==> config.mk <==
export PLATFORM = ihp-sg13g2
export DESIGN_NAME = hamming_accumulator
export DESIGN_NICKNAME = d
export VERILOG_FILES = /design/src/rtl/hamming_accumulator_pkg.sv /design/src/rtl/hamming_accumulator_count.sv /design/src/rtl/hamming_accumulator.sv
export SDC_FILE = /design/constraint.sdc
export NUM_CORES = 1
export LEC_CHECK = 0
export ABC_AREA = 1
export BUFFER_PORTS_ARGS = -buffer_cell sg13g2_buf_2
export CORE_AREA = 30 30 120 123
export DETAILED_ROUTE_END_ITERATION = 10
export DIE_AREA = 0 0 150 153
export GPL_TIMING_DRIVEN = 0
export PLACE_DENSITY = 0.9
export REMOVE_ABC_BUFFERS = 1
export SYNTH_ARGS = -nofsm -noshare
export SYNTH_HDL_FRONTEND = slang
export SYNTH_SLANG_ARGS = --single-unit
==> constraint.sdc <==
create_clock -name clk -period 12.8 [get_ports clk]
set_input_delay 3.84 -clock clk [delete_from_list [all_inputs] [get_ports clk]]
set_output_delay 3.84 -clock clk [all_outputs]
set_load 0.01 [all_outputs]
==> src/rtl/hamming_accumulator_pkg.sv <==
// -----------------------------------------------------------------------------
// hamming_accumulator_pkg
// Shared constants for the Hamming-distance accumulator:
//   - bit_length(): number of bits needed to hold a value (the popcount width)
//   - state encoding of the accumulator FSM (IDLE=0, ACCUM=1, HOLD=2)
// No ports.
// -----------------------------------------------------------------------------
package hamming_accumulator_pkg;

   localparam logic [1:0] IDLE  = 2'd0;
   localparam logic [1:0] ACCUM = 2'd1;
   localparam logic [1:0] HOLD  = 2'd2;

   typedef enum logic [1:0] {
      ST_IDLE  = IDLE,
      ST_ACCUM = ACCUM,
      ST_HOLD  = HOLD
   } state_e;

   // Bit-length of a non-negative value: 0 -> 0, 1 -> 1, 8 -> 4, 32 -> 6.
   // A popcount of an N-bit word ranges 0..N, so it needs bit_length(N) bits.
   function automatic int bit_length(input int value);
      int n;
      n = 0;
      for (int i = 0; i < 31; i++) begin
         if ((value >> i) != 0) n = i + 1;
      end
      return n;
   endfunction

endpackage

==> src/rtl/hamming_accumulator_count.sv <==
// -----------------------------------------------------------------------------
// hamming_accumulator_count
// Combinational N-bit population counter.
// Ports:
//   data_i  [N-1:0]  word to count
//   count_o [CW-1:0] number of set bits in data_i, CW = bit_length(N)
// -----------------------------------------------------------------------------
module hamming_accumulator_count
   import hamming_accumulator_pkg::*;
#(
   parameter int N = 32,
   localparam int CW = bit_length(N)
) (
   input  logic [N-1:0]  data_i,
   output logic [CW-1:0] count_o
);

   // NOTE: every signal written in always_comb gets a value before any
   // conditional logic, otherwise synthesis infers a latch to hold it.
   always_comb begin
      count_o = '0;
      for (int i = 0; i < N; i++) begin
         count_o = count_o + CW'(data_i[i]);
      end
   end

endmodule

==> src/rtl/hamming_accumulator.sv <==
// -----------------------------------------------------------------------------
// hamming_accumulator
// Accumulates the Hamming distance between operand words over a framed
// sequence of beats into a saturating accumulator and presents the total on
// a valid/ready output port.
// Ports:
//   clk        clock, all state on the rising edge
//   rst        synchronous active-high reset
//   start      opens a frame (honoured only in IDLE)
//   in_valid   operand beat valid
//   in_ready   beat accepted this cycle (high in ACCUM)
//   a, b       operand words [N-1:0]
//   last       final beat of the frame, qualified by in_valid & in_ready
//   out_valid  result valid (high in HOLD)
//   out_ready  downstream consumes the result
//   sum        accumulated distance [ACC_W-1:0]
//   sat        sticky saturation flag
// Outputs are decoded from registered state only.
// -----------------------------------------------------------------------------
module hamming_accumulator
   import hamming_accumulator_pkg::*;
#(
   parameter int N     = 32,
   parameter int ACC_W = 16
) (
   input  logic             clk,
   input  logic             rst,
   input  logic             start,
   input  logic             in_valid,
   output logic             in_ready,
   input  logic [N-1:0]     a,
   input  logic [N-1:0]     b,
   input  logic             last,
   output logic             out_valid,
   input  logic             out_ready,
   output logic [ACC_W-1:0] sum,
   output logic             sat
);

   localparam int CW = bit_length(N);

   generate
      if (N < 1) begin : g_bad_n
         $error("hamming_accumulator: N must be at least 1");
      end
      if (ACC_W < CW) begin : g_bad_acc_w
         $error("hamming_accumulator: ACC_W must be at least bit_length(N)");
      end
   endgenerate

   state_e           state_q, state_d;
   logic [ACC_W-1:0] acc_q, acc_d;
   logic             sat_q, sat_d;

   logic [CW-1:0]    cnt;
   logic [ACC_W:0]   sum_wide;
   logic             beat_fire;

   hamming_accumulator_count #(.N(N)) u_count (
      .data_i  (a ^ b),
      .count_o (cnt)
   );

   // One guard bit above the accumulator catches the overflow of a single add.
   assign sum_wide  = {1'b0, acc_q} + {{(ACC_W + 1 - CW){1'b0}}, cnt};
   assign beat_fire = in_valid & in_ready;

   always_comb begin
      state_d = state_q;
      acc_d   = acc_q;
      sat_d   = sat_q;
      case (state_q)
         ST_IDLE: begin
            if (start) begin
               acc_d   = '0;
               sat_d   = 1'b0;
               state_d = ST_ACCUM;
            end
         end
         ST_ACCUM: begin
            if (beat_fire) begin
               // Once saturated, acc is all-ones and any add overflows or adds
               // zero, so the clip below keeps it pinned without extra logic.
               if (sum_wide[ACC_W]) begin
                  acc_d = '1;
                  sat_d = 1'b1;
               end else begin
                  acc_d = sum_wide[ACC_W-1:0];
               end
               if (last) state_d = ST_HOLD;
            end
         end
         ST_HOLD: begin
            if (out_ready) state_d = ST_IDLE;
         end
         default: state_d = ST_IDLE;
      endcase
   end

   // NOTE: state registers use non-blocking assignments so every flop samples
   // the pre-edge values of the others, matching real hardware.
   always_ff @(posedge clk) begin
      if (rst) begin
         state_q <= ST_IDLE;
         acc_q   <= '0;
         sat_q   <= 1'b0;
      end else begin
         state_q <= state_d;
         acc_q   <= acc_d;
         sat_q   <= sat_d;
      end
   end

   assign in_ready  = (state_q == ST_ACCUM);
   assign out_valid = (state_q == ST_HOLD);
   assign sum       = acc_q;
   assign sat       = sat_q;

endmodule

# ---- Word level (Yosys, flattened, before mapping)
# Index checks and enable logic that the tools add are counted.
dict set report word_totals {
  in_bits 70
  output_inout_bits 19
  elab_cells 62
  regBits 19
}
dict set report op_classes {
  add_sub_neg 32
  n_reduce_logical 5
  n_eq_ne 7
  n_mux 13
  n_bitwise 2
}
# operator n
set ops {}
lappend ops {{6-bit by 1-bit adder with 6-bit output} 30}
lappend ops {{16-bit two-way mux} 3}
lappend ops {{16-bit case mux with 2 select lines} 1}
lappend ops {{32-bit bitwise XOR} 1}
lappend ops {{16-bit by 6-bit adder with 17-bit output} 1}
lappend ops {{2-bit two-way mux} 4}
lappend ops {{2-bit by 1-bit != test with 1-bit output (second input constant)} 4}
lappend ops {{4-bit AND reduction} 2}
lappend ops {{2-bit case mux with 3 select lines} 1}
lappend ops {{1-bit two-way mux} 3}
lappend ops {{3-bit AND reduction} 1}
lappend ops {{1-bit by 1-bit adder with 2-bit output} 1}
lappend ops {{2-bit by 1-bit == test with 1-bit output (second input constant)} 1}
lappend ops {{2-bit == test (second input constant)} 1}
lappend ops {{2-bit logical NOT} 1}
lappend ops {{2-bit != test (second input constant)} 1}
lappend ops {{1-bit case mux with 2 select lines} 1}
lappend ops {{2-bit nonzero test} 1}
lappend ops {{1-bit AND} 1}

# ---- Depth between registers and ports, before layout
dict set report depth {
  depth_word 36
  ltp_mapped 41
  ltp_nobuf 41
}

# ---- Hierarchy
# Synthesis repeated with hierarchy kept, for this count alone.
dict set report hier_totals {
  hier_cells 402
  area_unflattened_um2 4712.0
}
# mod area_each_um2 seq_area_each_um2 cells_each instances
set modules_own_cells {}
lappend modules_own_cells {hamming_accumulator 2857.7 930.8 203 1}
lappend modules_own_cells {hamming_accumulator_count 1854.3 0.0 199 1}

# ---- Least setup slack after synthesis
# OpenSTA, ideal clock, no wires.
dict set report synth_timing {
  path_kind {input port to flip-flop}
  startpoint {input b[1]}
  endpoint {register acc_q[10], in the netlist sum[10]}
  arrival_ns 7.123
  setup_slack_ns 5.553
  path_buffers 1
  setup_time_ns 0.123
  stages 31
  required_ns 12.677
  cell_sequence {xor2_1 -> nand2_2 -> nand3b_1 -> nand2_2 -> nand2_2 -> nand3_1 -> a21oi_2 -> xnor2_1 -> nor2_2 -> nand3b_1 -> nand2_2 -> xor2_1 -> xnor2_1 -> xnor2_1 -> xnor2_1 -> xor2_1 -> xnor2_1 -> nor3_1 -> nor3_2 -> o21ai_1 -> a21oi_2 -> nor2_2 -> nor3_2 -> nor3_2 -> nand4_1 -> nor3_2 -> nand2_2 -> nor2_2 -> buf_8 -> o21ai_1 -> a21oi_2}
}
dict set report synth_via {
  elab_chain_len 36
}
# element line
set synth_lines {}
lappend synth_lines {{start: declaration} hamming_accumulator.sv:32} ;# input logic [N-1:0] b,
lappend synth_lines {{32-bit bitwise XOR} hamming_accumulator.sv:60} ;# .data_i (a ^ b),
lappend synth_lines {{1-bit by 1-bit adder with 2-bit output} hamming_accumulator_count.sv:23} ;# count_o = count_o + CW'(data_i[i]);
lappend synth_lines {{6-bit by 1-bit adder with 6-bit output (30 in series)} hamming_accumulator_count.sv:23}
lappend synth_lines {{16-bit by 6-bit adder with 17-bit output} hamming_accumulator.sv:65} ;# assign sum_wide = {1'b0, acc_q} + {{(ACC_W + 1 - CW){1'b0}}, cnt};
lappend synth_lines {{16-bit two-way mux} hamming_accumulator.sv:84} ;# if (sum_wide[ACC_W]) begin
lappend synth_lines {{16-bit two-way mux} hamming_accumulator.sv:81} ;# if (beat_fire) begin
lappend synth_lines {{16-bit case mux with 2 select lines} hamming_accumulator.sv:72} ;# case (state_q)
lappend synth_lines {{end signal: assignment} hamming_accumulator.sv:105} ;# acc_q <= '0;
lappend synth_lines {{end signal: assignment} hamming_accumulator.sv:109} ;# acc_q <= acc_d;
lappend synth_lines {{end: declaration} hamming_accumulator.sv:52} ;# logic [ACC_W-1:0] acc_q, acc_d;
# Every way passes these cells. The select of a mux whose other input is x is not followed.
# A chain may end at the register's enable or synchronous reset.

# ---- Worst setup path after layout
dict set report layout_timing {
  startpoint {input a[1]}
  endpoint {register acc_q[10], in the netlist sum[10]}
}
dict set report layout_via {
  elab_chain_len 36
}
# element line
set layout_lines {}
lappend layout_lines {{start: declaration} hamming_accumulator.sv:31} ;# input logic [N-1:0] a,
lappend layout_lines {{32-bit bitwise XOR} hamming_accumulator.sv:60}
lappend layout_lines {{1-bit by 1-bit adder with 2-bit output} hamming_accumulator_count.sv:23}
lappend layout_lines {{6-bit by 1-bit adder with 6-bit output (30 in series)} hamming_accumulator_count.sv:23}
lappend layout_lines {{16-bit by 6-bit adder with 17-bit output} hamming_accumulator.sv:65}
lappend layout_lines {{16-bit two-way mux} hamming_accumulator.sv:84}
lappend layout_lines {{16-bit two-way mux} hamming_accumulator.sv:81}
lappend layout_lines {{16-bit case mux with 2 select lines} hamming_accumulator.sv:72}
# Every way passes these cells. The select of a mux whose other input is x is not followed.

==> tab_implementation.tex <==
\begin{tabular}{lr}
\hline
Metric & Value \\
\hline
\multicolumn{2}{l}{\textbf{Drt}} \\
Routed length on Metal2 & 5570 um \\
Wire length per cell after detailed routing & 19.4 um \\
Via-per-instance ratio & 5.18 \\
Metal4 wire length & 244 um \\
Number of DRC markers after the initial detailed-route iteration & 149 \\
Detailed-router iteration count before antenna repair & 4 \\
Remaining design rule violation count & 0 \\
Detailed-routed wire length on Metal3 & 4280 um \\
Number of nets with antenna violations after routing & 0 \\
Detailed-route via count & 2700 \\
Total routed wirelength & 10100 um \\
\multicolumn{2}{l}{\textbf{Layout}} \\
Count of inserted antenna diode cells & 0 \\
Fraction of layout cells with a size suffix above 1 & 0.238 \\
Final \#Nets & 592 \\
Final design area excluding fillers & 0.00567 mm2 \\
Post-synthesis to final-layout area growth & 21.8\% \\
\multicolumn{2}{l}{\textbf{CTS}} \\
Post-CTS Hold Buffers & 0 \\
Cells resized by post-CTS repair & 0 \\
Clock tree buffer depth & 2 \\
Number of buffers created by CTS & 5 \\
Number of H-tree branching levels & 2 \\
Clock network latency to the later pin of the worst-skew pair & 0.19 ns \\
Library cell used as clock root buffer & sg13g2\_buf\_4 \\
Number of setup buffers added after CTS & 0 \\
Clock sinks & 19 \\
Clock slew seen by the registers of the worst setup and hold paths & 0.04 ns \\
TritonCTS clock tree & built \\
\multicolumn{2}{l}{\textbf{STA}} \\
Final period util & 0.617 \\
Setup repair after global routing missed its margin & no \\
Number of max-fanout violations in the final report & 0 \\
Min Clock Period, post-route & 7.90 ns \\
Final-report hold violation count & 0 \\
Slew headroom & 0.895 \\
Number of max-slew violations in the final report & 0 \\
Number of endpoints failing setup at the final stage & 0 \\
Slew @ Worst Pin & 0.262 ns \\
F\_max & 0.127 GHz \\
Setup Skew & 0.00503 ns \\
Total Negative Setup Slacks & 0 ns \\
\multicolumn{2}{l}{\textbf{Synth}} \\
Post-synthesis cell count & 405 \\
Compound-Gate Fraction of Synth Area & 0.132 \\
Basic-gate share of the synthesized area counting and, or, nand and nor cells & 0.335 \\
Proportion of synthesized area in mux cells & 0 \\
Sequential cell area fraction in the yosys report & 0.200 \\
Cell types occupying the most area after synthesis & sg13g2\_dfrbpq\_1 20\%, sg13g2\_xnor2\_1 14\%, sg13g2\_xor2\_1 12\% \\
Largest family of logic cells by synthesized area & simple AND/OR/NAND/NOR gates \\
Yosys top cell by area & sg13g2\_dfrbpq\_1 \\
Post-synthesis sequential element count & 19 \\
YS warnings & 1 \\
Library cell with the highest instance count after synthesis & sg13g2\_inv\_1 \\
Commonest cells in the synthesized netlist & 53 x sg13g2\_inv\_1, 51 x sg13g2\_nand2\_1, 45 x sg13g2\_nand3\_1, 44 x sg13g2\_xnor2\_1, 37 x sg13g2\_xor2\_1 \\
Mean Syn Cell Area & 11.5 um2 \\
Post-synthesis share of cell area spent on xor and xnor gates & 0.253 \\
Netlist area before placement & 0.00465 mm2 \\
Distinct cell type count of the synthesized netlist & 27 \\
Commonest register cell after synthesis & sg13g2\_dfrbpq\_1 \\
Post-synth top area share & 0.200 \\
\multicolumn{2}{l}{\textbf{Outcome}} \\
Status & finished clean \\
\multicolumn{2}{l}{\textbf{Global routing}} \\
GRT Util Overall & 0.0589 \\
Global-route wire length before repair & 15700 um \\
Number of global-route vias before repair & 2604 \\
Global route overflow & 0 \\
Initial antenna violation count & 0 \\
Maximum number of pins on one net before global-route repair & 9 \\
\multicolumn{2}{l}{\textbf{Placement}} \\
Port-buffer cells & 88 \\
Area after DPL & 0.00559 mm2 \\
Placer Congestion & 0.588 \\
HPWL Detailed & 8970 um \\
\multicolumn{2}{l}{\textbf{Min path}} \\
HP Start & sum[4]\$\_SDFFE\_PP0P\_ \\
Depth of the worst hold-timing path & 2 \\
End of the worst hold path & sum[4]\$\_SDFFE\_PP0P\_ \\
Path category of the worst min-delay check & reg -> reg \\
\multicolumn{2}{l}{\textbf{Floorplan}} \\
TAP cells & 0 \\
Floorplan die area & 0.0230 mm2 \\
Placeable core area & 0.00814 mm2 \\
Chip Width & 150 um \\
IO Pins & 89 \\
Die Span Y & 153 um \\
Count of standard-cell rows & 24 \\
Effective utilization at floorplan & 0.572 \\
\multicolumn{2}{l}{\textbf{Flow run}} \\
Max-capacitance violation count & 0 \\
\multicolumn{2}{l}{\textbf{Setup path}} \\
Cell at the slowest stage of the critical path & sg13g2\_nand4\_1 \\
R2r startpoint & sum[0]\$\_SDFFE\_PP0P\_ \\
Buffers plus inverters on the worst setup path & 3 \\
R2R depth & 15 \\
FF-to-FF End & sum[10]\$\_SDFFE\_PP0P\_ \\
Worst stage delay on the critical path & 0.26 ns \\
Setup slack of the worst register-to-register path & 10.44 ns \\
Worst endpoint data arrival time & 7.97 ns \\
Critical path's top delay family & simple AND/OR/NAND/NOR gates \\
Crit path required time & 12.87 ns \\
Nature of the critical path endpoint & register \\
Sort of element at the start of the critical path & input pin \\
Peak fanout along the critical path & 8 \\
Depth of the critical timing path with buffers and inverters included & 33 \\
WS Path Type & in -> reg \\
\hline
\end{tabular}
[through the flow]
stage / hold slack (ns) / setup WS, ns / instances / utilization
6_report: 0.320 / 4.90 / 521 / 0.696
5_1_grt: 0.337 / 4.48 / 521 / 0.696
4_1_cts: 0.324 / 4.93 / 521 / 0.696
3_5_place_dp: 0.301 / 4.73 / 515 / 0.686
3_3_place_gp: 0.291 / 5.05 / 506 / 0.678
2_1_floorplan: 0.305 / 5.52 / 418 / -
[sequential cells by signal, indices dropped and copies added (netlist names)]
signal and cells:
sum 16, state_q 2, sat 1
[layout by cell type (no fill, tap or decap), drive strengths merged, types with 3 or more instances in the layout]
master  instances
nand3          45
dfrbpq         19
nor2           36
a21oi          42
tiehi          19
buf           102
o21ai          20
xor2           37
nand2b          9
nor3            8
nand2          62
nor2b          12
xnor2          44
and2            3
inv            57
[cells by family after synthesis]
logic type,Yosys count
AOI/OAI and AO/OA,63
xor gates and xnor gates,81
buffers and inverters,61
DFF,19
other,1
and+or+nand+nor,180
[layout make-up]
cell class	count	area, um2
Timing Repair Buffer	97	864
Inverter	56	310
Fill cell	415	2480
Clock buffer	5	72.6
Tie cell	19	138
Clock inverter	1	5.44
Sequential cell	19	931
Multi-Input combinational cell	324	3350
[how the worst max path moves through the flow]
stage / end / slack, ns / startpoint
2_1_floorplan: sum[10]$_SDFFE_PP0P_ / 5.52 / b[1]
3_3_place_gp: sum[4]$_SDFFE_PP0P_ / 5.05 / a[1]
3_5_place_dp: sum[4]$_SDFFE_PP0P_ / 4.73 / a[1]
4_1_cts: sum[4]$_SDFFE_PP0P_ / 4.93 / a[1]
5_1_grt: sum[4]$_SDFFE_PP0P_ / 4.48 / a[1]
6_report: sum[10]$_SDFFE_PP0P_ / 4.90 / a[1]
[layer usage]
layer   part of all wire  global-route usage
Metal2              0.55               0.151
Metal5                 0                   0
Metal4             0.024                   0
Metal3              0.42              0.0902
[worst reg2reg max path: stages, from the launching register on]
cell and delay [ns]:
sg13g2_dfrbpq_1 0.22, sg13g2_nor2b_1 0.16, sg13g2_a21oi_1 0.13, sg13g2_o21ai_1 0.19
sg13g2_a21oi_2 0.12, sg13g2_nor2_2 0.08, sg13g2_nor3_2 0.05, sg13g2_nor3_2 0.11
sg13g2_nand4_1 0.26, sg13g2_nor3_2 0.22, sg13g2_nand2_2 0.11, sg13g2_nor2_2 0.06
sg13g2_buf_1 0.13, sg13g2_buf_1 0.21, sg13g2_o21ai_1 0.12, sg13g2_a21oi_2 0.07
Power is left out: the tool's default activity adds up to more than one toggle a clock period on the data nets, which glitch-free logic cannot reach.
